This design was run with modified .lib files in place of the original ASAP7 PDK's. Gate delays, capacitances and power were changed (see the excerpt below), so these are not the results of the original ASAP7. The PDK's .lef, .gds and wire RC files are unchanged.

**src/rtl/mem_stage.sv**
```systemverilog
// Memory stage: retires ALU results to writeback and runs loads/stores over a
// req/ack data-memory port, stalling upstream while a transaction is outstanding.
module mem_stage #(
  parameter int unsigned TIMEOUT = 255
) (
  input  logic        clk,
  input  logic        reset,
  input  logic [73:0] exbus,
  output logic        mem_stall,
  output logic        dmem_req,
  output logic        dmem_we,
  output logic [31:0] dmem_addr,
  output logic [31:0] dmem_wdata,
  input  logic        dmem_ack,
  input  logic [31:0] dmem_rdata,
  output logic [37:0] wbbus,
  output logic [4:0]  mem_dst,
  output logic [32:0] mem_bypass,
  output logic        mem_err
);

  localparam int unsigned CNT_W    = 16;
  localparam logic [3:0]  OP_LOAD  = 4'b1000;
  localparam logic [3:0]  OP_STORE = 4'b1001;

  typedef struct packed {
    logic        valid;
    logic [3:0]  op;
    logic [4:0]  dst;
    logic [31:0] res;
    logic [31:0] stval;
  } ex_t;

  typedef struct packed {
    logic        valid;
    logic [4:0]  dst;
    logic [31:0] data;
  } wb_t;

  typedef enum logic {S_IDLE, S_WAIT} state_t;

  ex_t              ex;
  state_t           state, state_n;
  logic [CNT_W-1:0] cnt, cnt_n;
  logic [4:0]       lat_dst, lat_dst_n;
  logic             lat_load, lat_load_n;
  wb_t              wb, wb_n;
  logic             req_n, we_n, err_n;
  logic [31:0]      addr_n, wdata_n;
  logic             is_alu, is_mem;

  assign ex     = ex_t'(exbus);
  assign is_alu = ex.valid && (ex.op >= 4'd1) && (ex.op <= 4'd7);
  assign is_mem = ex.valid && ((ex.op == OP_LOAD) || (ex.op == OP_STORE));

  assign mem_stall = (state == S_WAIT);
  assign wbbus     = wb;

  // Next-state and next-output logic
  always_comb begin
    state_n    = state;
    cnt_n      = cnt;
    lat_dst_n  = lat_dst;
    lat_load_n = lat_load;
    wb_n       = '{valid: 1'b0, dst: wb.dst, data: wb.data};
    req_n      = dmem_req;
    we_n       = dmem_we;
    addr_n     = dmem_addr;
    wdata_n    = dmem_wdata;
    err_n      = mem_err;
    case (state)
      S_IDLE: begin
        if (is_alu) begin
          wb_n = '{valid: 1'b1, dst: ex.dst, data: ex.res};
        end else if (is_mem) begin
          if (ex.res[1:0] != 2'b00) begin
            err_n = 1'b1;
          end else begin
            lat_dst_n  = ex.dst;
            lat_load_n = (ex.op == OP_LOAD);
            addr_n     = ex.res;
            wdata_n    = ex.stval;
            we_n       = (ex.op == OP_STORE);
            req_n      = 1'b1;
            cnt_n      = '0;
            state_n    = S_WAIT;
          end
        end
      end
      S_WAIT: begin
        // Ack takes priority over an expiring timeout on the same edge
        if (dmem_ack) begin
          req_n   = 1'b0;
          state_n = S_IDLE;
          if (lat_load) begin
            wb_n = '{valid: 1'b1, dst: lat_dst, data: dmem_rdata};
          end
        end else if (cnt == CNT_W'(TIMEOUT - 1)) begin
          req_n   = 1'b0;
          err_n   = 1'b1;
          state_n = S_IDLE;
        end else begin
          cnt_n = cnt + CNT_W'(1);
        end
      end
      default: state_n = S_IDLE;
    endcase
  end

  // Hazard-control view of the instruction held in this stage
  always_comb begin
    mem_dst    = 5'd0;
    mem_bypass = 33'd0;
    if (state == S_WAIT) begin
      if (lat_load) mem_dst = lat_dst;
    end else begin
      if (is_alu || (ex.valid && ex.op == OP_LOAD)) mem_dst = ex.dst;
      if (is_alu) mem_bypass = {1'b1, ex.res};
    end
  end

  always_ff @(posedge clk or negedge reset) begin
    if (!reset) begin
      state      <= S_IDLE;
      cnt        <= '0;
      lat_dst    <= '0;
      lat_load   <= 1'b0;
      wb         <= '0;
      dmem_req   <= 1'b0;
      dmem_we    <= 1'b0;
      dmem_addr  <= '0;
      dmem_wdata <= '0;
      mem_err    <= 1'b0;
    end else begin
      state      <= state_n;
      cnt        <= cnt_n;
      lat_dst    <= lat_dst_n;
      lat_load   <= lat_load_n;
      wb         <= wb_n;
      dmem_req   <= req_n;
      dmem_we    <= we_n;
      dmem_addr  <= addr_n;
      dmem_wdata <= wdata_n;
      mem_err    <= err_n;
    end
  end

endmodule
```
**config.mk**
```make
export PLATFORM = asap7
export DESIGN_NAME = mem_stage
export DESIGN_NICKNAME = d
export VERILOG_FILES = /design/src/rtl/mem_stage.sv
export SDC_FILE = /design/constraint.sdc
export NUM_CORES = 1
export LEC_CHECK = 0
export BC_NLDM_LIB_FILES = /design/modified/asap7sc7p5t_AO_RVT_FF_nldm_211120.lib /design/modified/asap7sc7p5t_INVBUF_RVT_FF_nldm_220122.lib /design/modified/asap7sc7p5t_OA_RVT_FF_nldm_211120.lib /design/modified/asap7sc7p5t_SIMPLE_RVT_FF_nldm_211120.lib /design/modified/asap7sc7p5t_SEQ_RVT_FF_nldm_220123.lib
export BUFFER_PORTS_ARGS = -buffer_cell BUFx2_ASAP7_75t_R
export CELL_PAD_IN_SITES_DETAIL_PLACEMENT = 0
export CELL_PAD_IN_SITES_GLOBAL_PLACEMENT = 2
export CORE_MARGIN = 1
export CORE_UTILIZATION = 32
export CORNER = BC
export DETAILED_ROUTE_END_ITERATION = 10
export PLACE_DENSITY_LB_ADDON = 0.1
export RECOVER_POWER = 50
export SYNTH_ARGS = -nofsm -noshare
export SYNTH_HDL_FRONTEND = slang
export SYNTH_SLANG_ARGS = --single-unit
```
**constraint.sdc**
```tcl
# times in ps, capacitances in fF
create_clock -name clk -period 200 [get_ports clk]
set_clock_uncertainty 5 [all_clocks]
set_input_delay 20 -clock clk [delete_from_list [all_inputs] [get_ports clk]]
set_output_delay 20 -clock clk [all_outputs]
set_load 1 [all_outputs]
```
**asap7_excerpts/config.mk**
```make
# Some lines of asap7/config.mk
# The design's config.mk overrides what is set with ?=.
export DONT_USE_CELLS          = *x1p*_ASAP7* *xp*_ASAP7*
export DONT_USE_CELLS          += SDF* ICG*
export IO_PLACER_H             ?= M4
export IO_PLACER_V             ?= M5
export MIN_ROUTING_LAYER       ?= M2
export MIN_CLK_ROUTING_LAYER   ?= M4
export MAX_ROUTING_LAYER       ?= M7
```
**asap7_excerpts/tech.lef**
```lef
# Some lines of asap7/lef/asap7_tech_1x_201209.lef
LAYER M2
  TYPE ROUTING ;
  DIRECTION HORIZONTAL ;
  WIDTH 0.018 ;
  PITCH 0.045 0.036 ;
END M2
LAYER M3
  TYPE ROUTING ;
  DIRECTION VERTICAL ;
  PITCH 0.036 ;
  WIDTH 0.018 ;
END M3
LAYER M4
  TYPE ROUTING ;
  DIRECTION HORIZONTAL ;
  PITCH 0.048 ;
  WIDTH 0.024 ;
END M4
LAYER M5
  TYPE ROUTING ;
  DIRECTION VERTICAL ;
  PITCH 0.048 ;
  WIDTH 0.024 ;
END M5
LAYER M6
  TYPE ROUTING ;
  DIRECTION HORIZONTAL ;
  PITCH 0.064 ;
  WIDTH 0.032 ;
END M6
LAYER M7
  TYPE ROUTING ;
  DIRECTION VERTICAL ;
  PITCH 0.064 ;
  WIDTH 0.032 ;
  TYPE ROUTING ;
  DIRECTION VERTICAL ;
END M7
# Some lines of asap7/lef/asap7sc7p5t_28_R_1x_220121a.lef
SITE asap7sc7p5t
  CLASS CORE ;
  SIZE 0.054 BY 0.270 ;
END asap7sc7p5t
```
**asap7_excerpts/setRC.tcl**
```tcl
# Some lines of asap7/setRC.tcl
# kohm/um and fF/um, for estimates until the routed wires are extracted.
set_layer_rc -layer M2 -resistance 4.62311E-02 -capacitance 1.84542E-01
set_layer_rc -layer M3 -resistance 3.63251E-02 -capacitance 1.53955E-01
set_layer_rc -layer M4 -resistance 2.03083E-02 -capacitance 1.89434E-01
set_layer_rc -layer M5 -resistance 1.93005E-02 -capacitance 1.71593E-01
set_layer_rc -layer M6 -resistance 1.18619E-02 -capacitance 1.76146E-01
set_layer_rc -layer M7 -resistance 1.25311E-02 -capacitance 1.47030E-01
set_wire_rc -signal -resistance 3.23151E-02 -capacitance 1.73323E-01
set_wire_rc -clock -resistance 5.13971E-02 -capacitance 1.44549E-01
```
**asap7_excerpts/modified/cells.lib**
```liberty
/* modified .lib: these are not the original PDK's values */
/* Excerpt of the modified library that the flow read. It holds, for a selection of cell families,
   the type with the most instances after synthesis (run 1). Some cells of the worst setup path
   after layout (run 1) are included. Some of that path's arcs have their delay table, with only the
   index points near the path's slews and loads. Further tables are examples, with their first few
   index points only. Units and nominal conditions, the same in each file, are given once.
   Everything else is left out. */
/* /design/modified/asap7sc7p5t_AO_RVT_FF_nldm_211120.lib (modified) */
library (asap7sc7p5t_AO_RVT_FF_nldm_211120) {
  delay_model : table_lookup;
  capacitive_load_unit (1,ff);
  leakage_power_unit : "1pW";
  time_unit : "1ps";
  voltage_unit : "1V";
  nom_voltage : 0.77;
  lu_table_template (delay_template_7x7_x1) {
    variable_1 : input_net_transition;
    variable_2 : total_output_net_capacitance;
  }
  power_lut_template (power_template_7x7_x1) {
    variable_1 : input_transition_time;
    variable_2 : total_output_net_capacitance;
  }
  cell (AO21x1_ASAP7_75t_R) {
    area : 0.08748;
    leakage_power () {
      value : 100.879;
    }
    pin (Y) {
      direction : output;
      function : "(A1 * A2) + (B)";
      timing () {
        related_pin : "A1";
        timing_sense : positive_unate;
        timing_type : combinational;
        cell_rise (delay_template_7x7_x1) {
          index_1 ("5, 10");
          index_2 ("0.72, 1.44, 2.88");
          values ( \
            "9.96746, 11.8062, 15.0998", \
            "10.6772, 12.519, 15.8081" \
          );
        }
      }
      internal_power () {
        related_pin : "B";
        when : "(!A1 * !A2)";
        rise_power (power_template_7x7_x1) {
          index_1 ("5, 10");
          index_2 ("0.72, 1.44");
          values ( \
            "0.0759834, 0.079558", \
            "0.072335, 0.0752764" \
          );
        }
      }
    }
    pin (A1) {
      direction : input;
      capacitance : 0.905212;
      rise_capacitance : 0.905212;
      fall_capacitance : 0.892932;
    }
    pin (A2) {
      direction : input;
      capacitance : 0.925893;
      rise_capacitance : 0.925893;
      fall_capacitance : 0.925641;
    }
    pin (B) {
      direction : input;
      capacitance : 0.926316;
      rise_capacitance : 0.915154;
      fall_capacitance : 0.926316;
    }
  }
}
/* /design/modified/asap7sc7p5t_INVBUF_RVT_FF_nldm_220122.lib (modified) */
library (asap7sc7p5t_INVBUF_RVT_FF_nldm_211120) {
  lu_table_template (delay_template_7x7_x1) {
    variable_1 : input_net_transition;
    variable_2 : total_output_net_capacitance;
  }
  cell (BUFx2_ASAP7_75t_R) {
    area : 0.0729;
    leakage_power () {
      value : 129.598;
    }
    pin (Y) {
      direction : output;
      function : "A";
      timing () {
        related_pin : "A";
        timing_sense : positive_unate;
        timing_type : combinational;
        cell_rise (delay_template_7x7_x1) {
          index_1 ("5, 10, 20");
          index_2 ("1.44, 2.88");
          values ( \
            "7.82813, 9.23894", \
            "8.76875, 10.176", \
            "10.4357, 11.8341" \
          );
        }
      }
    }
    pin (A) {
      direction : input;
      capacitance : 0.577042;
      rise_capacitance : 0.577042;
      fall_capacitance : 0.576706;
    }
  }
  cell (BUFx6f_ASAP7_75t_R) {
    area : 0.1458;
    pin (Y) {
      direction : output;
      function : "A";
      timing () {
        related_pin : "A";
        timing_sense : positive_unate;
        timing_type : combinational;
        cell_rise (delay_template_7x7_x1) {
          index_1 ("10, 20");
          index_2 ("46.08, 92.16");
          values ( \
            "20.237, 32.9562", \
            "21.836, 34.4928" \
          );
        }
      }
    }
    pin (A) {
      direction : input;
      capacitance : 1.33316;
      rise_capacitance : 1.33316;
      fall_capacitance : 1.32962;
    }
  }
  cell (INVx1_ASAP7_75t_R) {
    area : 0.04374;
    leakage_power () {
      value : 23.1575;
    }
    pin (Y) {
      direction : output;
      function : "!A";
      timing () {
        related_pin : "A";
        timing_sense : negative_unate;
        timing_type : combinational;
        cell_rise (delay_template_7x7_x1) {
          index_1 ("5, 10");
          index_2 ("0.72, 1.44");
          values ( \
            "3.14032, 4.33438", \
            "4.03397, 5.35117" \
          );
        }
      }
    }
    pin (A) {
      direction : input;
      capacitance : 0.991388;
      rise_capacitance : 0.991333;
      fall_capacitance : 0.991388;
    }
  }
}
/* /design/modified/asap7sc7p5t_OA_RVT_FF_nldm_211120.lib (modified) */
library (asap7sc7p5t_OA_RVT_FF_nldm_211120) {
  lu_table_template (delay_template_7x7_x1) {
    variable_1 : input_net_transition;
    variable_2 : total_output_net_capacitance;
  }
  cell (OAI21x1_ASAP7_75t_R) {
    area : 0.11664;
    leakage_power () {
      value : 124.541;
    }
    pin (Y) {
      direction : output;
      function : "(!A1 * !A2) + (!B)";
      timing () {
        related_pin : "A1";
        timing_sense : negative_unate;
        timing_type : combinational;
        cell_rise (delay_template_7x7_x1) {
          index_1 ("5, 10");
          index_2 ("0.72, 1.44, 2.88");
          values ( \
            "7.92906, 9.92164, 13.7769", \
            "9.4947, 11.456, 15.323" \
          );
        }
      }
    }
    pin (A1) {
      direction : input;
      capacitance : 1.28878;
      rise_capacitance : 1.28878;
      fall_capacitance : 1.27392;
    }
    pin (A2) {
      direction : input;
      capacitance : 1.12208;
      rise_capacitance : 1.12071;
      fall_capacitance : 1.12208;
    }
    pin (B) {
      direction : input;
      capacitance : 1.43405;
      rise_capacitance : 1.4334;
      fall_capacitance : 1.43405;
    }
  }
}
/* /design/modified/asap7sc7p5t_SIMPLE_RVT_FF_nldm_211120.lib (modified) */
library (asap7sc7p5t_SIMPLE_RVT_FF_nldm_250407) {
  lu_table_template (delay_template_7x7) {
    variable_1 : input_net_transition;
    variable_2 : total_output_net_capacitance;
  }
  power_lut_template (power_template_7x7) {
    variable_1 : input_transition_time;
    variable_2 : total_output_net_capacitance;
  }
  cell (AND2x2_ASAP7_75t_R) {
    area : 0.08748;
    cell_leakage_power : 117.892;
    leakage_power () {
      value : 117.892;
    }
    pin (Y) {
      direction : output;
      function : "(A * B)";
      timing () {
        related_pin : "B";
        timing_sense : positive_unate;
        timing_type : combinational;
        cell_rise (delay_template_7x7) {
          index_1 ("40, 80, 160");
          index_2 ("1.44, 2.88");
          values ( \
            "15.762, 17.5723", \
            "19.0188, 20.8622", \
            "22.9101, 24.9086" \
          );
        }
      }
      internal_power () {
        related_pin : "B";
        rise_power (power_template_7x7) {
          index_1 ("5, 10");
          index_2 ("1.44, 2.88, 5.76");
          values ( \
            "0.664095, 0.686272, 0.707617", \
            "0.654053, 0.673438, 0.696943" \
          );
        }
      }
    }
    pin (A) {
      direction : input;
      capacitance : 0.661667;
      rise_capacitance : 0.661667;
      fall_capacitance : 0.648456;
    }
    pin (B) {
      direction : input;
      capacitance : 0.675103;
      rise_capacitance : 0.674083;
      fall_capacitance : 0.675103;
    }
  }
  cell (AND4x1_ASAP7_75t_R) {
    area : 0.10206;
    pin (Y) {
      direction : output;
      function : "(A * B * C * D)";
      timing () {
        related_pin : "C";
        timing_sense : positive_unate;
        timing_type : combinational;
        cell_rise (delay_template_7x7) {
          index_1 ("20, 40");
          index_2 ("1.44, 2.88, 5.76, 11.52");
          values ( \
            "18.671, 22.1002, 28.0685, 39.0973", \
            "20.2976, 23.8035, 29.8541, 40.9395" \
          );
        }
      }
    }
    pin (A) {
      direction : input;
      capacitance : 0.76938;
      rise_capacitance : 0.767974;
      fall_capacitance : 0.76938;
    }
    pin (B) {
      direction : input;
      capacitance : 0.718215;
      rise_capacitance : 0.718215;
      fall_capacitance : 0.70588;
    }
    pin (C) {
      direction : input;
      capacitance : 0.71617;
      rise_capacitance : 0.71617;
      fall_capacitance : 0.702739;
    }
    pin (D) {
      direction : input;
      capacitance : 0.737166;
      rise_capacitance : 0.737166;
      fall_capacitance : 0.722882;
    }
  }
  cell (NAND2x1_ASAP7_75t_R) {
    area : 0.08748;
    cell_leakage_power : 73.753;
    leakage_power () {
      value : 73.753;
    }
    pin (Y) {
      direction : output;
      function : "(!A) + (!B)";
      timing () {
        related_pin : "A";
        timing_sense : negative_unate;
        timing_type : combinational;
        cell_rise (delay_template_7x7) {
          index_1 ("5, 10");
          index_2 ("0.72, 1.44");
          values ( \
            "4.57541, 5.75675", \
            "5.54245, 6.73084" \
          );
        }
      }
    }
    pin (A) {
      direction : input;
      capacitance : 1.41346;
      rise_capacitance : 1.41346;
      fall_capacitance : 1.36936;
    }
    pin (B) {
      direction : input;
      capacitance : 1.41552;
      rise_capacitance : 1.41341;
      fall_capacitance : 1.41552;
    }
  }
  cell (NOR2x1_ASAP7_75t_R) {
    area : 0.08748;
    cell_leakage_power : 56.8824;
    leakage_power () {
      value : 56.8824;
    }
    pin (Y) {
      direction : output;
      function : "(!A * !B)";
      timing () {
        related_pin : "A";
        timing_sense : negative_unate;
        timing_type : combinational;
        cell_rise (delay_template_7x7) {
          index_1 ("5, 10");
          index_2 ("0.72, 1.44, 2.88");
          values ( \
            "5.01103, 6.40619, 9.13493", \
            "5.91112, 7.35081, 10.0932" \
          );
        }
      }
    }
    pin (A) {
      direction : input;
      capacitance : 1.05676;
      rise_capacitance : 1.02117;
      fall_capacitance : 1.05676;
    }
    pin (B) {
      direction : input;
      capacitance : 1.07106;
      rise_capacitance : 1.07106;
      fall_capacitance : 1.06916;
    }
  }
  cell (OR3x1_ASAP7_75t_R) {
    area : 0.08748;
    cell_leakage_power : 58.2454;
    leakage_power () {
      value : 58.2454;
    }
    pin (Y) {
      direction : output;
      function : "(A) + (B) + (C)";
      timing () {
        related_pin : "A";
        timing_sense : positive_unate;
        timing_type : combinational;
        cell_rise (delay_template_7x7) {
          index_1 ("5, 10");
          index_2 ("0.72, 1.44, 2.88");
          values ( \
            "6.49059, 7.84297, 10.3778", \
            "7.40493, 8.75901, 11.2987" \
          );
        }
      }
    }
    pin (A) {
      direction : input;
      capacitance : 0.679843;
      rise_capacitance : 0.679843;
      fall_capacitance : 0.678566;
    }
    pin (B) {
      direction : input;
      capacitance : 0.637714;
      rise_capacitance : 0.625518;
      fall_capacitance : 0.637714;
    }
    pin (C) {
      direction : input;
      capacitance : 0.672119;
      rise_capacitance : 0.65849;
      fall_capacitance : 0.672119;
    }
  }
  cell (TIEHIx1_ASAP7_75t_R) {
    area : 0.04374;
    cell_leakage_power : 0.795658;
    leakage_power () {
      value : 0.795658;
    }
    pin (H) {
      direction : output;
      function : "1";
    }
  }
  cell (XNOR2x2_ASAP7_75t_R) {
    area : 0.16038;
    cell_leakage_power : 226.917;
    leakage_power () {
      value : 226.917;
    }
    pin (Y) {
      direction : output;
      function : "(A * B) + (!A * !B)";
      timing () {
        related_pin : "A";
        timing_sense : non_unate;
        timing_type : combinational;
        cell_rise (delay_template_7x7) {
          index_1 ("5, 10, 20");
          index_2 ("1.44, 2.88");
          values ( \
            "12.8559, 14.2617", \
            "13.5722, 14.9814", \
            "14.826, 16.2333" \
          );
        }
      }
    }
    pin (A) {
      direction : input;
      capacitance : 1.29869;
      rise_capacitance : 1.291;
      fall_capacitance : 1.29869;
    }
    pin (B) {
      direction : input;
      capacitance : 1.21721;
      rise_capacitance : 1.21721;
      fall_capacitance : 1.10186;
    }
  }
}
/* /design/modified/asap7sc7p5t_SEQ_RVT_FF_nldm_220123.lib (modified) */
library (asap7sc7p5t_SEQ_RVT_FF_nldm_220123) {
  lu_table_template (delay_template_7x7) {
    variable_1 : input_net_transition;
    variable_2 : total_output_net_capacitance;
  }
  power_lut_template (passive_power_template_7x1) {
    variable_1 : input_transition_time;
  }
  cell (DFFASRHQNx1_ASAP7_75t_R) {
    area : 0.37908;
    leakage_power () {
      value : 144.91;
    }
    pin (QN) {
      direction : output;
      function : "IQN";
      timing () {
        related_pin : "CLK";
        timing_sense : non_unate;
        timing_type : rising_edge;
        cell_rise (delay_template_7x7) {
          index_1 ("5, 10, 20");
          index_2 ("2.88, 5.76, 11.52");
          values ( \
            "26.8571, 32.4704, 42.0189", \
            "27.7434, 33.3555, 42.9255", \
            "29.3138, 34.9277, 44.4941" \
          );
        }
      }
    }
    pin (CLK) {
      direction : input;
      capacitance : 0.573593;
      rise_capacitance : 0.573593;
      fall_capacitance : 0.573372;
      internal_power () {
        when : "(!D * !RESETN * !SETN * !QN)";
        rise_power (passive_power_template_7x1) {
          index_1 ("5, 10");
          values ( \
            "0.21408, 0.210982" \
          );
        }
      }
    }
    pin (D) {
      direction : input;
      capacitance : 0.710709;
      rise_capacitance : 0.710709;
      fall_capacitance : 0.707383;
    }
    pin (RESETN) {
      direction : input;
      capacitance : 0.915316;
      rise_capacitance : 0.915316;
      fall_capacitance : 0.912345;
    }
    pin (SETN) {
      direction : input;
      capacitance : 1.32748;
      rise_capacitance : 1.32481;
      fall_capacitance : 1.32748;
    }
    ff (IQN,IQNN) {
      clear : "!SETN";
      clocked_on : "CLK";
      next_state : "!D";
      preset : "!RESETN";
    }
  }
}
```
Results with the modified .lib:
* Yosys cells after proc, flatten, opt, wreduce, memory -nomap -nowiden
Cells that the tools add are included.
Storage, ports and cells: bits in registers 128, latch bits 0, RAM bits 0, memories kept 0, ROM bits 0, input port bits 109
Cells by class: muxes and demuxes 33, multipliers 0, shift-type cells 0, bitwise operators 3, order comparisons 2, reductions and logical operators 12, div/mod/pow operators 0, add/subtract/negate cells 1, equal/unequal tests 14
Operators by type and width (number):
- 2-to-1 mux 38 bit | 3
- 2-to-1 mux 16 bit | 5
- case mux 38 bit (2 select lines) | 1
- 2-to-1 mux 33 bit | 2
- case mux 16 bit (2 select lines) | 1
- adder 16 x 1 -> 16 bit, second input constant | 1
- equality test 16 x 8 -> 1 bit, second input constant | 1
- inequality test 2 bit, second input constant | 8
- 2-to-1 mux 1 bit | 15
- 2-to-1 mux 5 bit | 3
- AND reduction 5 bit | 2
- equality test 4 bit, second input constant | 2
- AND reduction 4 bit | 2
- case mux 1 bit (2 select lines) | 3
- greater-or-equal comparator 4 x 1 -> 1 bit, second input constant | 1
- <= comparator 4 x 3 -> 1 bit, second input constant | 1
- logical AND 1 bit | 4
- inequality test 2 x 1 -> 1 bit, second input constant | 2
- inequality test 3 x 2 -> 1 bit, second input constant | 1
- inverter 1 bit | 3
- AND reduction 3 bit | 1
- logical OR 1 bit | 2
- nonzero test 2 bit | 1

* Longest topological paths before layout
Gate-level depths: netlist (run 1).
depth in word-level cells 6, gate-level depth with buffers 8, gate-level depth less buffers 6

* Worst setup path before layout (run 1)
Ideal clock, no wire load.
path type register to register, start register cnt[5], end register cnt[10], slack 42.3 ps, data arrival time 144.1 ps, stages on the path, launching flop included 6, period minus slack after synthesis 157.7 ps, library setup time 8.5 ps, buffers on the path 0, cell sequence DFFASRHQNx1 > OR4x1 > OR5x1 > OAI21x1 > AO221x1 > OA21x2
On the way: word-level cells in the longest chain between the ends 4
Ends and longest elaborated chain:
- start: declaration | RTL line 44 | logic [CNT_W-1:0] cnt, cnt_n;
- start signal: assignment | RTL line 136 | cnt <= cnt_n;
- adder 16 x 1 -> 16 bit | RTL line 103 | cnt_n = cnt + CNT_W'(1);
- 2-to-1 mux 16 bit | RTL line 98 | end else if (cnt == CNT_W'(TIMEOUT - 1)) begin
- 2-to-1 mux 16 bit | RTL line 92 | if (dmem_ack) begin
- case mux 16 bit (2 select lines) | RTL line 71 | case (state)
Parallel ways exist; a longest one is shown, timed or not. The select of a mux whose other input is x is not followed. A chain may end at the register's enable or synchronous reset.

* Worst setup path in the final report (run 1)
start register state, in the netlist mem_stall, end output port mem_bypass[24]
On the way: word-level cells in the longest chain between the ends 1
Ends and longest elaborated chain:
- start: declaration | RTL line 43 | state_t state, state_n;
- start signal: assignment | RTL line 135 | state <= state_n;
- 2-to-1 mux 33 bit | RTL line 114 | if (state == S_WAIT) begin
- end: declaration | RTL line 18 | output logic [32:0] mem_bypass,
No other way between the ends.

* Use of the excerpt's cells after synthesis (run 1)
Instances and area:
- DFFASRHQNx1 | number 128, area 48.522 µm²
- INVx1 | number 121, area 5.293 µm²
- AND2x2 | number 104, area 9.098 µm²
- AO21x1 | number 76, area 6.648 µm²
- NOR2x1 | number 42, area 3.674 µm²
- BUFx2 | number 36, area 2.624 µm²
- OAI21x1 | number 9, area 1.050 µm²
- OR3x1 | number 9, area 0.787 µm²
- NAND2x1 | number 5, area 0.437 µm²
- AND4x1 | number 2, area 0.204 µm²
- XNOR2x2 | number 1, area 0.160 µm²
- TIEHIx1 | number 1, area 0.044 µm²
- types not in the excerpt (18) | number 91, area 11.635 µm²
- all cells | number 625, area 90.177 µm²

* Cell delays on the worst setup path of the routed design (run 1)
With extracted wires. A load is pins plus wire; the timer also models wire resistance, so a delay can differ from the table's value at that load.
Start of the path: path type register to output, clock arrival at the launching flip-flop 37.1 ps
Arcs:
- DFFASRHQNx1 | pins CLK to QN, edges rise to rise, input wire delay 0.0 ps, input slew 7.9 ps, load 8.96 fF, cell delay 38.0 ps, arrival at the output 75.1 ps
- AND4x1 | pins C to Y, edges rise to rise, input wire delay 0.4 ps, input slew 37.4 ps, load 3.06 fF, cell delay 23.8 ps, arrival at the output 99.3 ps
- BUFx6f | pins A to Y, edges rise to rise, input wire delay 0.3 ps, input slew 17.7 ps, load 49.87 fF, cell delay 13.0 ps, arrival at the output 112.6 ps
- AND2x2 | pins B to Y, edges rise to rise, input wire delay 21.4 ps, input slew 71.3 ps, load 0.62 fF, cell delay 17.3 ps, arrival at the output 151.3 ps
- BUFx2 | pins A to Y, edges rise to rise, input wire delay 0.0 ps, input slew 5.6 ps, load 1.20 fF, cell delay 7.7 ps, arrival at the output 159.0 ps
At the end point: data arrival time 159.1 ps, required time 175.0 ps, slack 15.9 ps

Results with the modified .lib:
==> results of run 1 <==
==> metrics by stage <==
step | area, um^2 | util | power [mW] | setup WS (ps) | hold WS (ps)
after global placement | 117 | 0.425 | 1.46 | 37.9 | 21.1
after CTS | 135 | 0.488 | 2.78 | 24.5 | 0.387
after floorplan | 95.7 | - | 1.14 | 42.3 | 5.20
final | 135 | 0.489 | 2.76 | 15.9 | 1.77
after global routing | 135 | 0.489 | 2.86 | 17.7 | 0.379
after detailed placement | 117 | 0.425 | 1.45 | 36.6 | 21.3
==> synth_stat cells (2+ instances only) <==
| cell | instances | area (um^2) |
|---|---|---|
| DFFASRHQNx1 | 128 | 48.5 |
| INVx1 | 121 | 5.29 |
| AND2x2 | 104 | 9.10 |
| AO21x1 | 76 | 6.65 |
| NOR2x1 | 42 | 3.67 |
| AO221x1 | 38 | 5.54 |
| BUFx2 | 36 | 2.62 |
| OAI21x1 | 9 | 1.05 |
| OR3x1 | 9 | 0.787 |
| OR2x2 | 8 | 0.700 |
| OA21x2 | 7 | 0.714 |
| AND3x1 | 6 | 0.525 |
| AO22x1 | 6 | 0.787 |
| NAND2x1 | 5 | 0.437 |
| OR4x1 | 5 | 0.510 |
| OR5x1 | 4 | 0.467 |
| NAND3x1 | 3 | 0.481 |
| NOR3x1 | 3 | 0.481 |
| AND4x1 | 2 | 0.204 |
| AOI21x1 | 2 | 0.233 |
| OA211x2 | 2 | 0.233 |
==> where the power goes <==
| group | internal (mW) | switching [mW] | total (mW) |
|---|---|---|---|
| combinational | 0.394 | 0.381 | 0.775 |
| sequential | 0.637 | 0.132 | 0.769 |
| clock | 0.732 | 0.483 | 1.21 |
==> state kept, by name (all words and copies together), names as in the netlist, 5 cells and up <==
signal      count
wbbus          38
dmem_addr      32
dmem_wdata     32
cnt            16
lat_dst         5
==> worst max-delay path, stage by stage (launching register included) <==
cell,delay [ps]
DFFASRHQNx1,38
AND4x1,24
BUFx6f,13
AND2x2,17
BUFx2,8
==> area by class of cell <==
| type | instances | area [um^2] | area share |
|---|---|---|---|
| clock buffers | 24 | 5.16 | 0.0383 |
| clock inverters | 8 | 0.612 | 0.00454 |
| inverters | 122 | 5.35 | 0.0397 |
| multi-input cells | 337 | 33.5 | 0.249 |
| flip-flops and latches | 128 | 48.5 | 0.360 |
| well taps | 122 | 3.56 | 0.0264 |
| tie cells | 128 | 5.60 | 0.0415 |
| repair buffers | 439 | 32.4 | 0.241 |
==> metal layers <==
| metal | track usage | share of wire |
|---|---|---|
| M7 | 0 | 0 |
| M5 | 0.0278 | 0.046 |
| M3 | 0.171 | 0.45 |
| M2 | 0.194 | 0.38 |
| M6 | 0 | 0 |
| M4 | 0.0433 | 0.12 |
==> kinds of logic (layout without fill, tap and decap cells) <==
kind of cell | count (synthesis) | count (layout)
AND/OR/NAND/NOR | 192 | 192
other | 1 | 128
buffers and inverters | 159 | 593
AO/OA/AOI/OAI | 143 | 143
XOR/XNOR | 2 | 2
flip-flops | 128 | 128
==> worst max-delay path by stage <==
stage / from / endpoint / slack (ps) / cells after the start
after floorplan: cnt[5]$_DFFE_PN0P_ / cnt[10]$_DFFE_PN0P_ / 42 / 5
after global placement: cnt[5]$_DFFE_PN0P_ / cnt[1]$_DFFE_PN0P_ / 38 / 6
after detailed placement: cnt[5]$_DFFE_PN0P_ / cnt[1]$_DFFE_PN0P_ / 37 / 6
after CTS: mem_stall$_DFF_PN0_ / mem_bypass[14] / 25 / 4
after global routing: mem_stall$_DFF_PN0_ / mem_bypass[3] / 18 / 4
final: mem_stall$_DFF_PN0_ / mem_bypass[24] / 16 / 4
==> impl_metrics.json, run 1 <==
{
  "cts.sinks": 128,
  "finalCritPeriodShare": 0.920,
  "syn_area_um2": 90.2,
  "ys_seq_elements": 128,
  "num_vias": 7807,
  "core_um2": 276,
  "synthCells": 625,
  "m4_length_um": 300,
  "ctsResizeCount": 0,
  "die-area_um2": 353,
  "cp-start-kind": "flip-flop",
  "drc": 0,
  "fillers": 1627,
  "tritoncts.num_buffers": 17,
  "wire_per_inst_um": 1.95,
  "hold_violations": 0,
  "layout-drive-gt1-share": 0.503,
  "io_buffers": 252,
  "grt_pass1_vias": 7594,
  "crit_type": "flip-flop to primary output",
  "whs_path_depth": 3,
  "cts_root_buf": "BUFx4",
  "cts.clk_slew.worst_paths_ps": 9,
  "synth-main-ff-cell": "DFFASRHQNx1",
  "drt-initial-drc-count": 171,
  "clockBufferDepth": 2,
  "tightestPinTransition_ps": 93.9,
  "grt_pass1_wl_um": 3880,
  "ant_nets": 0,
  "synth_xor_area_frac": 0.00356,
  "slew_headroom": 0.707,
  "r2r-end": "cnt[1]$_DFFE_PN0P_",
  "numPlacedInstances": 1109,
  "io_pins": 253,
  "grt_use_total": 0.0882,
  "synth_compound_area_frac": 0.174,
  "min_from": "exbus[66]",
  "max_freq_mhz": 5430,
  "gp_congestion": 0.549,
  "grt_max_degree": 56,
  "status": "finished, final reports clean",
  "die_w_um": 18.8,
  "min_to": "wbbus[34]$_DFFE_PN0P_",
  "p_leak_nw": 79.9,
  "hold_buffers": 161,
  "overflow": 0,
  "first_pass_iters": 5,
  "async_flop_share": 1.00,
  "rsz0062_at_grt": "false",
  "drt-m2-wl_um": 978,
  "h-tree-depth": 4,
  "arrival_ps": 159,
  "drv_cap": 0,
  "totalWireLength_um": 2550,
  "clock_latency_ps": 37,
  "synth_fa_ha_area_frac": 0,
  "yosys.area_share.simple": 0.194,
  "synth_cell_types": 30,
  "setup_viol": 0,
  "ys_seq_area_frac": 0.538,
  "rows": 61,
  "hold_path.class": "input port to flip-flop",
  "syn_to_final_growth_pct": 49.4,
  "setup-tns-final_ps": 0,
  "cts_tree": "done",
  "diodes": 0,
  "finalNetCount": 1282,
  "power-per-cell-area_mw_per_mm2": 20500,
  "die-height_um": 18.8,
  "cp_max_fo": 55,
  "fin_cells": 1308,
  "layout_common_cells": "BUFx2, DFFASRHQNx1, TIEHIx1",
  "syn_avg_cell_area_um2": 0.144,
  "maxSlewViolCount": 0,
  "ir_worst_vdd_mv": 6.31,
  "rrSetupSlack_ps": 33,
  "r2r_start": "cnt[5]$_DFFE_PN0P_",
  "route.m3.wl_um": 1160,
  "worstSetupEndpointType": "primary output",
  "cts_setup_buffers": 0,
  "worst-r2r-cell-count": 6,
  "hpwl_um": 1810,
  "layout_commonest_cell": "BUFx2",
  "yosysWarnings": 1,
  "vias_per_cell": 5.97,
  "required_ps": 175,
  "timing.final.crit_period_ps": 184,
  "initial_core_util": 0.327,
  "synth_comb_area_leader": "simple AND/OR/NAND/NOR gates"
}
Note: power is estimated with default switching activity, not from simulation.
==> run 2: changes to the inputs <==
--- a/config.mk
+++ b/config.mk
@@ -13,6 +13,7 @@
 export CORE_UTILIZATION = 32
 export CORNER = BC
 export DETAILED_ROUTE_END_ITERATION = 10
+export GPL_TIMING_DRIVEN = 0
 export PLACE_DENSITY_LB_ADDON = 0.1
 export RECOVER_POWER = 50
 export SYNTH_ARGS = -nofsm -noshare
Results with the modified .lib:
==> run 2 against run 1 <==
The run now ends with hold timing unresolved. Clock power decreased by 5%. Final cell count increased by 1.5%. Routed wire length increased by 5.5%. First-iteration DRC count increased by 16%. Register-to-register slack about the same. Global-route usage increased by 0.44 points. Final area increased by 0.40%. Via count increased by 1.9%. Count of clock-buffer cells in the layout decreased by 3. Die area unchanged. Fmax increased by 8.9%. Sequential share of layout area decreased by 0.14 points. Largest cell class unchanged.
==> impl_metrics.json, run 2 (synthesis gave the netlist of run 1 again) <==
{
  "die-height_um": 18.8,
  "diodes": 0,
  "r2r_start": "cnt[5]$_DFFE_PN0P_",
  "clockBufferDepth": 2,
  "cp-start-kind": "flip-flop",
  "ir_worst_vdd_mv": 6.35,
  "required_ps": 175,
  "cts.sinks": 128,
  "core_um2": 276,
  "p_clk_frac": 0.425,
  "grt_max_degree": 55,
  "arrival_ps": 144,
  "numPlacedInstances": 1128,
  "rrSetupSlack_ps": 33,
  "combPwrFrac": 0.295,
  "num_vias": 7955,
  "max_stage_delay_ps": 21,
  "rsz0062_at_grt": "false",
  "totalWireLength_um": 2690,
  "r2r-end": "cnt[7]$_DFFE_PN0P_",
  "hold_violations": 1,
  "cts_root_buf": "BUFx4",
  "drv_cap": 0,
  "worstSetupEndpointType": "primary output",
  "initial_core_util": 0.327,
  "hold_ws_ps": -0.865,
  "first_pass_iters": 4,
  "maxSlewViolCount": 0,
  "layout-drive-gt1-share": 0.511,
  "cpMaxStageDelayCell": "DFFASRHQNx1",
  "vias_per_cell": 5.99,
  "grt_pass1_vias": 7573,
  "grt_pass1_wl_um": 4030,
  "max_freq_mhz": 5920,
  "crit_chain": "BUFx2 > AND4x1 > BUFx2 > BUFx2 > AND2x2 > BUFx2",
  "layout_commonest_cell": "BUFx2",
  "slew_headroom": 0.434,
  "hold_path.class": "input port to async pin",
  "tritoncts.num_buffers": 17,
  "drt-initial-drc-count": 198,
  "route.m3.wl_um": 1240,
  "io_pins": 253,
  "worst-r2r-cell-count": 5,
  "p_leak_nw": 79.9,
  "tightestPinTransition_ps": 181,
  "overflow": 0,
  "grt_use_total": 0.0927,
  "largest_reg_flops": 38,
  "timing.final.crit_period_ps": 169,
  "wire_per_inst_um": 2.03,
  "power-per-cell-area_mw_per_mm2": 19900,
  "cp_max_fo": 10,
  "cts_tree": "done",
  "power.share.sequential": 0.280,
  "crit_type": "flip-flop to primary output",
  "drc": 0,
  "top_layer": "M5",
  "gp_congestion": 0.551,
  "switching_share": 0.380,
  "status": "finished with violations",
  "hpwl_um": 1950,
  "die-area_um2": 353,
  "die_w_um": 18.8,
  "rows": 61,
  "internal-power_mw": 1.67,
  "cts.clk_slew.worst_paths_ps": 10,
  "crit_top_cell": "BUFx2",
  "finalNetCount": 1301,
  "drt-m2-wl_um": 1050,
  "syn_to_final_growth_pct": 50.0,
  "setup-tns-final_ps": 0,
  "h-tree-depth": 4,
  "ant_nets": 0,
  "layout_common_cells": "BUFx2, DFFASRHQNx1, TIEHIx1",
  "fin_cells": 1327,
  "setup_viol": 0,
  "finalCritPeriodShare": 0.845,
  "io_buffers": 252,
  "failed_checks": "hold timing",
  "clock_latency_ps": 38,
  "m4_length_um": 287,
  "power.switching_mw": 1.03
}
[run 2: cell types whose count changed in the layout (fill, tap and decap cells not counted), sizes merged]
cell,previous run,this run
BUF,463,479
INV,130,133
[run 2: metrics by stage]
| stage | total power, mW | worst slack [ps] | instance area (um^2) | utilization |
|---|---|---|---|---|
| floorplan | 1.14 | 42.3 | 95.7 | - |
| global placement | 1.46 | 32.4 | 118 | 0.427 |
| detailed placement | 1.46 | 32.9 | 118 | 0.429 |
| CTS | 2.72 | 28.8 | 136 | 0.493 |
| global route | 2.80 | 23.9 | 135 | 0.491 |
| finish | 2.70 | 31.0 | 135 | 0.491 |
[run 2: worst max path at each step]
stage,start,endpoint,slack [ps]
2_1_floorplan,cnt[5]$_DFFE_PN0P_,cnt[10]$_DFFE_PN0P_,42
3_3_place_gp,cnt[5]$_DFFE_PN0P_,cnt[7]$_DFFE_PN0P_,32
3_5_place_dp,cnt[5]$_DFFE_PN0P_,cnt[7]$_DFFE_PN0P_,33
4_1_cts,mem_stall$_DFF_PN0_,mem_bypass[7],29
5_1_grt,mem_stall$_DFF_PN0_,mem_bypass[4],24
6_report,mem_stall$_DFF_PN0_,mem_bypass[28],31
[run 2: per-layer routing]
metal,up-vias,GRT usage
M3,529,0.179
M6,0,0
M4,141,0.0407
M5,0,0.0272
M2,4276,0.211
M1,3009,-
M7,-,0
[run 2: what timing repair did]
item / in CTS / in global routing
endpoints found under the hold margin: 126 / 0
setup buffers: 0 / 0
hold buffers: 167 / 0
gates resized for setup: 0 / 0
endpoints found under the setup margin: 0 / 0
[run 2: power by group through the flow]
stage	Clock [mW]	Combinational [mW]	Sequential, mW
final	1.15	0.797	0.755
after global routing	1.19	0.846	0.764
after global placement	0	0.697	0.762
after floorplan	0	0.387	0.751
after CTS	1.16	0.810	0.756
after detailed placement	0	0.703	0.761
[run 2: cell type report]
type	instances	area, um^2
fillers	1628	140
flip-flops and latches	128	48.5
multi-input cells	337	33.5
repair buffers	421	30.7
tie cells	128	5.60
inverters	122	5.35
clock buffers	21	4.40
well taps	122	3.56
plain buffers	37	2.71
clock inverters	11	0.919
[run 2: worst max-delay path: cells and delay by family, from the launching register on]
kind / cells / cell delay, ps
and+or+nand+nor: 2 / 30
buffers and inverters: 4 / 51
DFF: 1 / 21
==> run 3: changes to the inputs <==
==> constraint.sdc (replaced) <==
# times in ps, capacitances in fF
create_clock -name clk -period 164 [get_ports clk]
set_clock_uncertainty 5 [all_clocks]
set_input_delay 16.4 -clock clk [delete_from_list [all_inputs] [get_ports clk]]
set_output_delay 16.4 -clock clk [all_outputs]
set_load 1 [all_outputs]
Results with the modified .lib:
==> run 3 against run 2 <==
The flow now finishes without violations. Combinational power is 25% higher. First-iteration DRC count rose by 12%. Register-to-register slack worse by 25 ps. Critical path type is now flip-flop to flip-flop. Critical endpoint is now cnt[9]$_DFFE_PN0P_. Largest cell class unchanged. Largest power group unchanged. Highest routed layer unchanged.
==> impl_metrics.json, run 3 (synthesis gave the netlist of run 1 again) <==
{
  "vias_per_cell": 5.92,
  "fillers": 1646,
  "gp_congestion": 0.551,
  "maxSlewViolCount": 0,
  "die_w_um": 18.8,
  "arrival_ps": 178,
  "io_buffers": 252,
  "syn_to_final_growth_pct": 53.8,
  "grt_pass1_wl_um": 4090,
  "layout-drive-gt1-share": 0.528,
  "crit_chain": "OR4x1 > OR5x1 > OA21x2 > OA21x2 > OAI22x1",
  "cts.sinks": 128,
  "p_leak_nw": 83.5,
  "whs_path_depth": 4,
  "clock_latency_ps": 38,
  "finalCritPeriodShare": 0.953,
  "layout_commonest_cell": "BUFx2",
  "cpMaxStageDelayCell": "DFFASRHQNx1",
  "setup_viol": 0,
  "cp_top_family": "compound AO/OA/AOI/OAI gates",
  "finalNetCount": 1345,
  "cp-start-kind": "flip-flop",
  "hpwl_um": 1950,
  "cp_max_fo": 5,
  "die-area_um2": 353,
  "worst-r2r-cell-count": 5,
  "timing.final.crit_period_ps": 156,
  "min_to": "dmem_wdata[27]$_DFFE_PN0P_",
  "cts_tree": "done",
  "required_ps": 185,
  "diodes": 0,
  "max_stage_delay_ps": 31,
  "core_um2": 276,
  "drc": 0,
  "min_from": "exbus[27]",
  "crit_top_cell": "OA21x2",
  "m4_length_um": 296,
  "r2r-end": "cnt[9]$_DFFE_PN0P_",
  "hold_path.class": "input port to flip-flop",
  "ir_worst_vdd_mv": 8.03,
  "num_vias": 8115,
  "max_freq_mhz": 6400,
  "fin_total_pwr_mw": 3.32,
  "tightestPinTransition_ps": 175,
  "grt_use_total": 0.0936,
  "worstSetupEndpointType": "flip-flop",
  "cts.clk_slew.worst_paths_ps": 10,
  "r2r_start": "cnt[5]$_DFFE_PN0P_",
  "path_buf_inv": 0,
  "io_pins": 253,
  "power-per-cell-area_mw_per_mm2": 23900,
  "rows": 61,
  "hold_violations": 0,
  "overflow": 0,
  "tritoncts.num_buffers": 17,
  "seq_area_um2": 48.5,
  "slew_headroom": 0.454,
  "totalWireLength_um": 2710,
  "drt-initial-drc-count": 222,
  "h-tree-depth": 4,
  "setup-tns-final_ps": 0,
  "first_pass_iters": 4,
  "die-height_um": 18.8,
  "wire_per_inst_um": 1.98,
  "layout_common_cells": "BUFx2, DFFASRHQNx1, TIEHIx1",
  "rrSetupSlack_ps": 8,
  "drv_cap": 0,
  "crit_type": "flip-flop to flip-flop",
  "largest_reg_flops": 38,
  "rsz0062_at_grt": "false",
  "cts_root_buf": "BUFx4",
  "grt_max_degree": 55,
  "status": "finished, final reports clean",
  "route.m3.wl_um": 1250,
  "clockBufferDepth": 2,
  "initial_core_util": 0.327,
  "drt-m2-wl_um": 1040,
  "multi_input_area_um2": 33.5,
  "grt_pass1_vias": 7813,
  "ant_nets": 0
}
-- run 3: cell types whose count changed in the layout (fill, tap and decap cells not counted), sizes merged --
cell  before  now
BUF      479  523
-- run 3: per-stage QoR --
| stage | util | setup WS (ps) | hold slack [ps] | cells | instance area, um^2 |
|---|---|---|---|---|---|
| after CTS | 0.503 | 3.07 | 0.0450 | 1367 | 139 |
| after global placement | 0.427 | -3.62 | 20.8 | 1126 | 118 |
| after global routing | 0.503 | 2.77 | 0.125 | 1371 | 139 |
| final | 0.503 | 7.68 | 1.77 | 1371 | 139 |
| after floorplan | - | 6.35 | 1.60 | 752 | 95.7 |
| after detailed placement | 0.429 | -3.10 | 21.0 | 1128 | 118 |
-- run 3: worst max-delay path by stage --
stage | start | endpoint | slack [ps] | cells past startpoint
floorplan | cnt[5]$_DFFE_PN0P_ | cnt[10]$_DFFE_PN0P_ | 6 | 5
global placement | cnt[5]$_DFFE_PN0P_ | cnt[7]$_DFFE_PN0P_ | -4 | 5
detailed placement | cnt[5]$_DFFE_PN0P_ | cnt[7]$_DFFE_PN0P_ | -3 | 5
CTS | mem_stall$_DFF_PN0_ | mem_bypass[7] | 3 | 6
global route | mem_stall$_DFF_PN0_ | mem_bypass[4] | 3 | 6
finish | cnt[5]$_DFFE_PN0P_ | cnt[9]$_DFFE_PN0P_ | 8 | 5
-- run 3: worst reg2reg max path, delay by kind of cell, from the launching register on --
family | cells | stage delay (ps)
compound gates | 3 | 58
flops | 1 | 31
simple gates | 2 | 51
-- run 3: area by class of cell --
| type | instances | area share |
|---|---|---|
| clock buffers | 21 | 0.0317 |
| repair buffers | 465 | 0.245 |
| multi-input cells | 337 | 0.242 |
| clock inverters | 11 | 0.00662 |
| tie cells | 128 | 0.0404 |
| flip-flops and latches | 128 | 0.350 |
| inverters | 122 | 0.0386 |
| plain buffers | 37 | 0.0208 |
| well taps | 122 | 0.0256 |
-- run 3: power by group --
group	switching, mW	internal, mW
Sequential	0.144	0.777
Combinational	0.492	0.505
Clock	0.621	0.779
Total	1.26	2.06
-- run 3: routing by layer --
metal	part of all wire	GRT usage
M2	0.38	0.213
M3	0.46	0.181
M4	0.11	0.0403
M5	0.047	0.0282
M6	0	0
M7	0	0
-- run 3: timing repair --
action,in CTS,in global routing
endpoints found under the hold margin,129,4
pin swaps,1,0
hold buffers,205,4
setup buffers,2,0
resized for setup,5,5
endpoints found under the setup margin,28,21
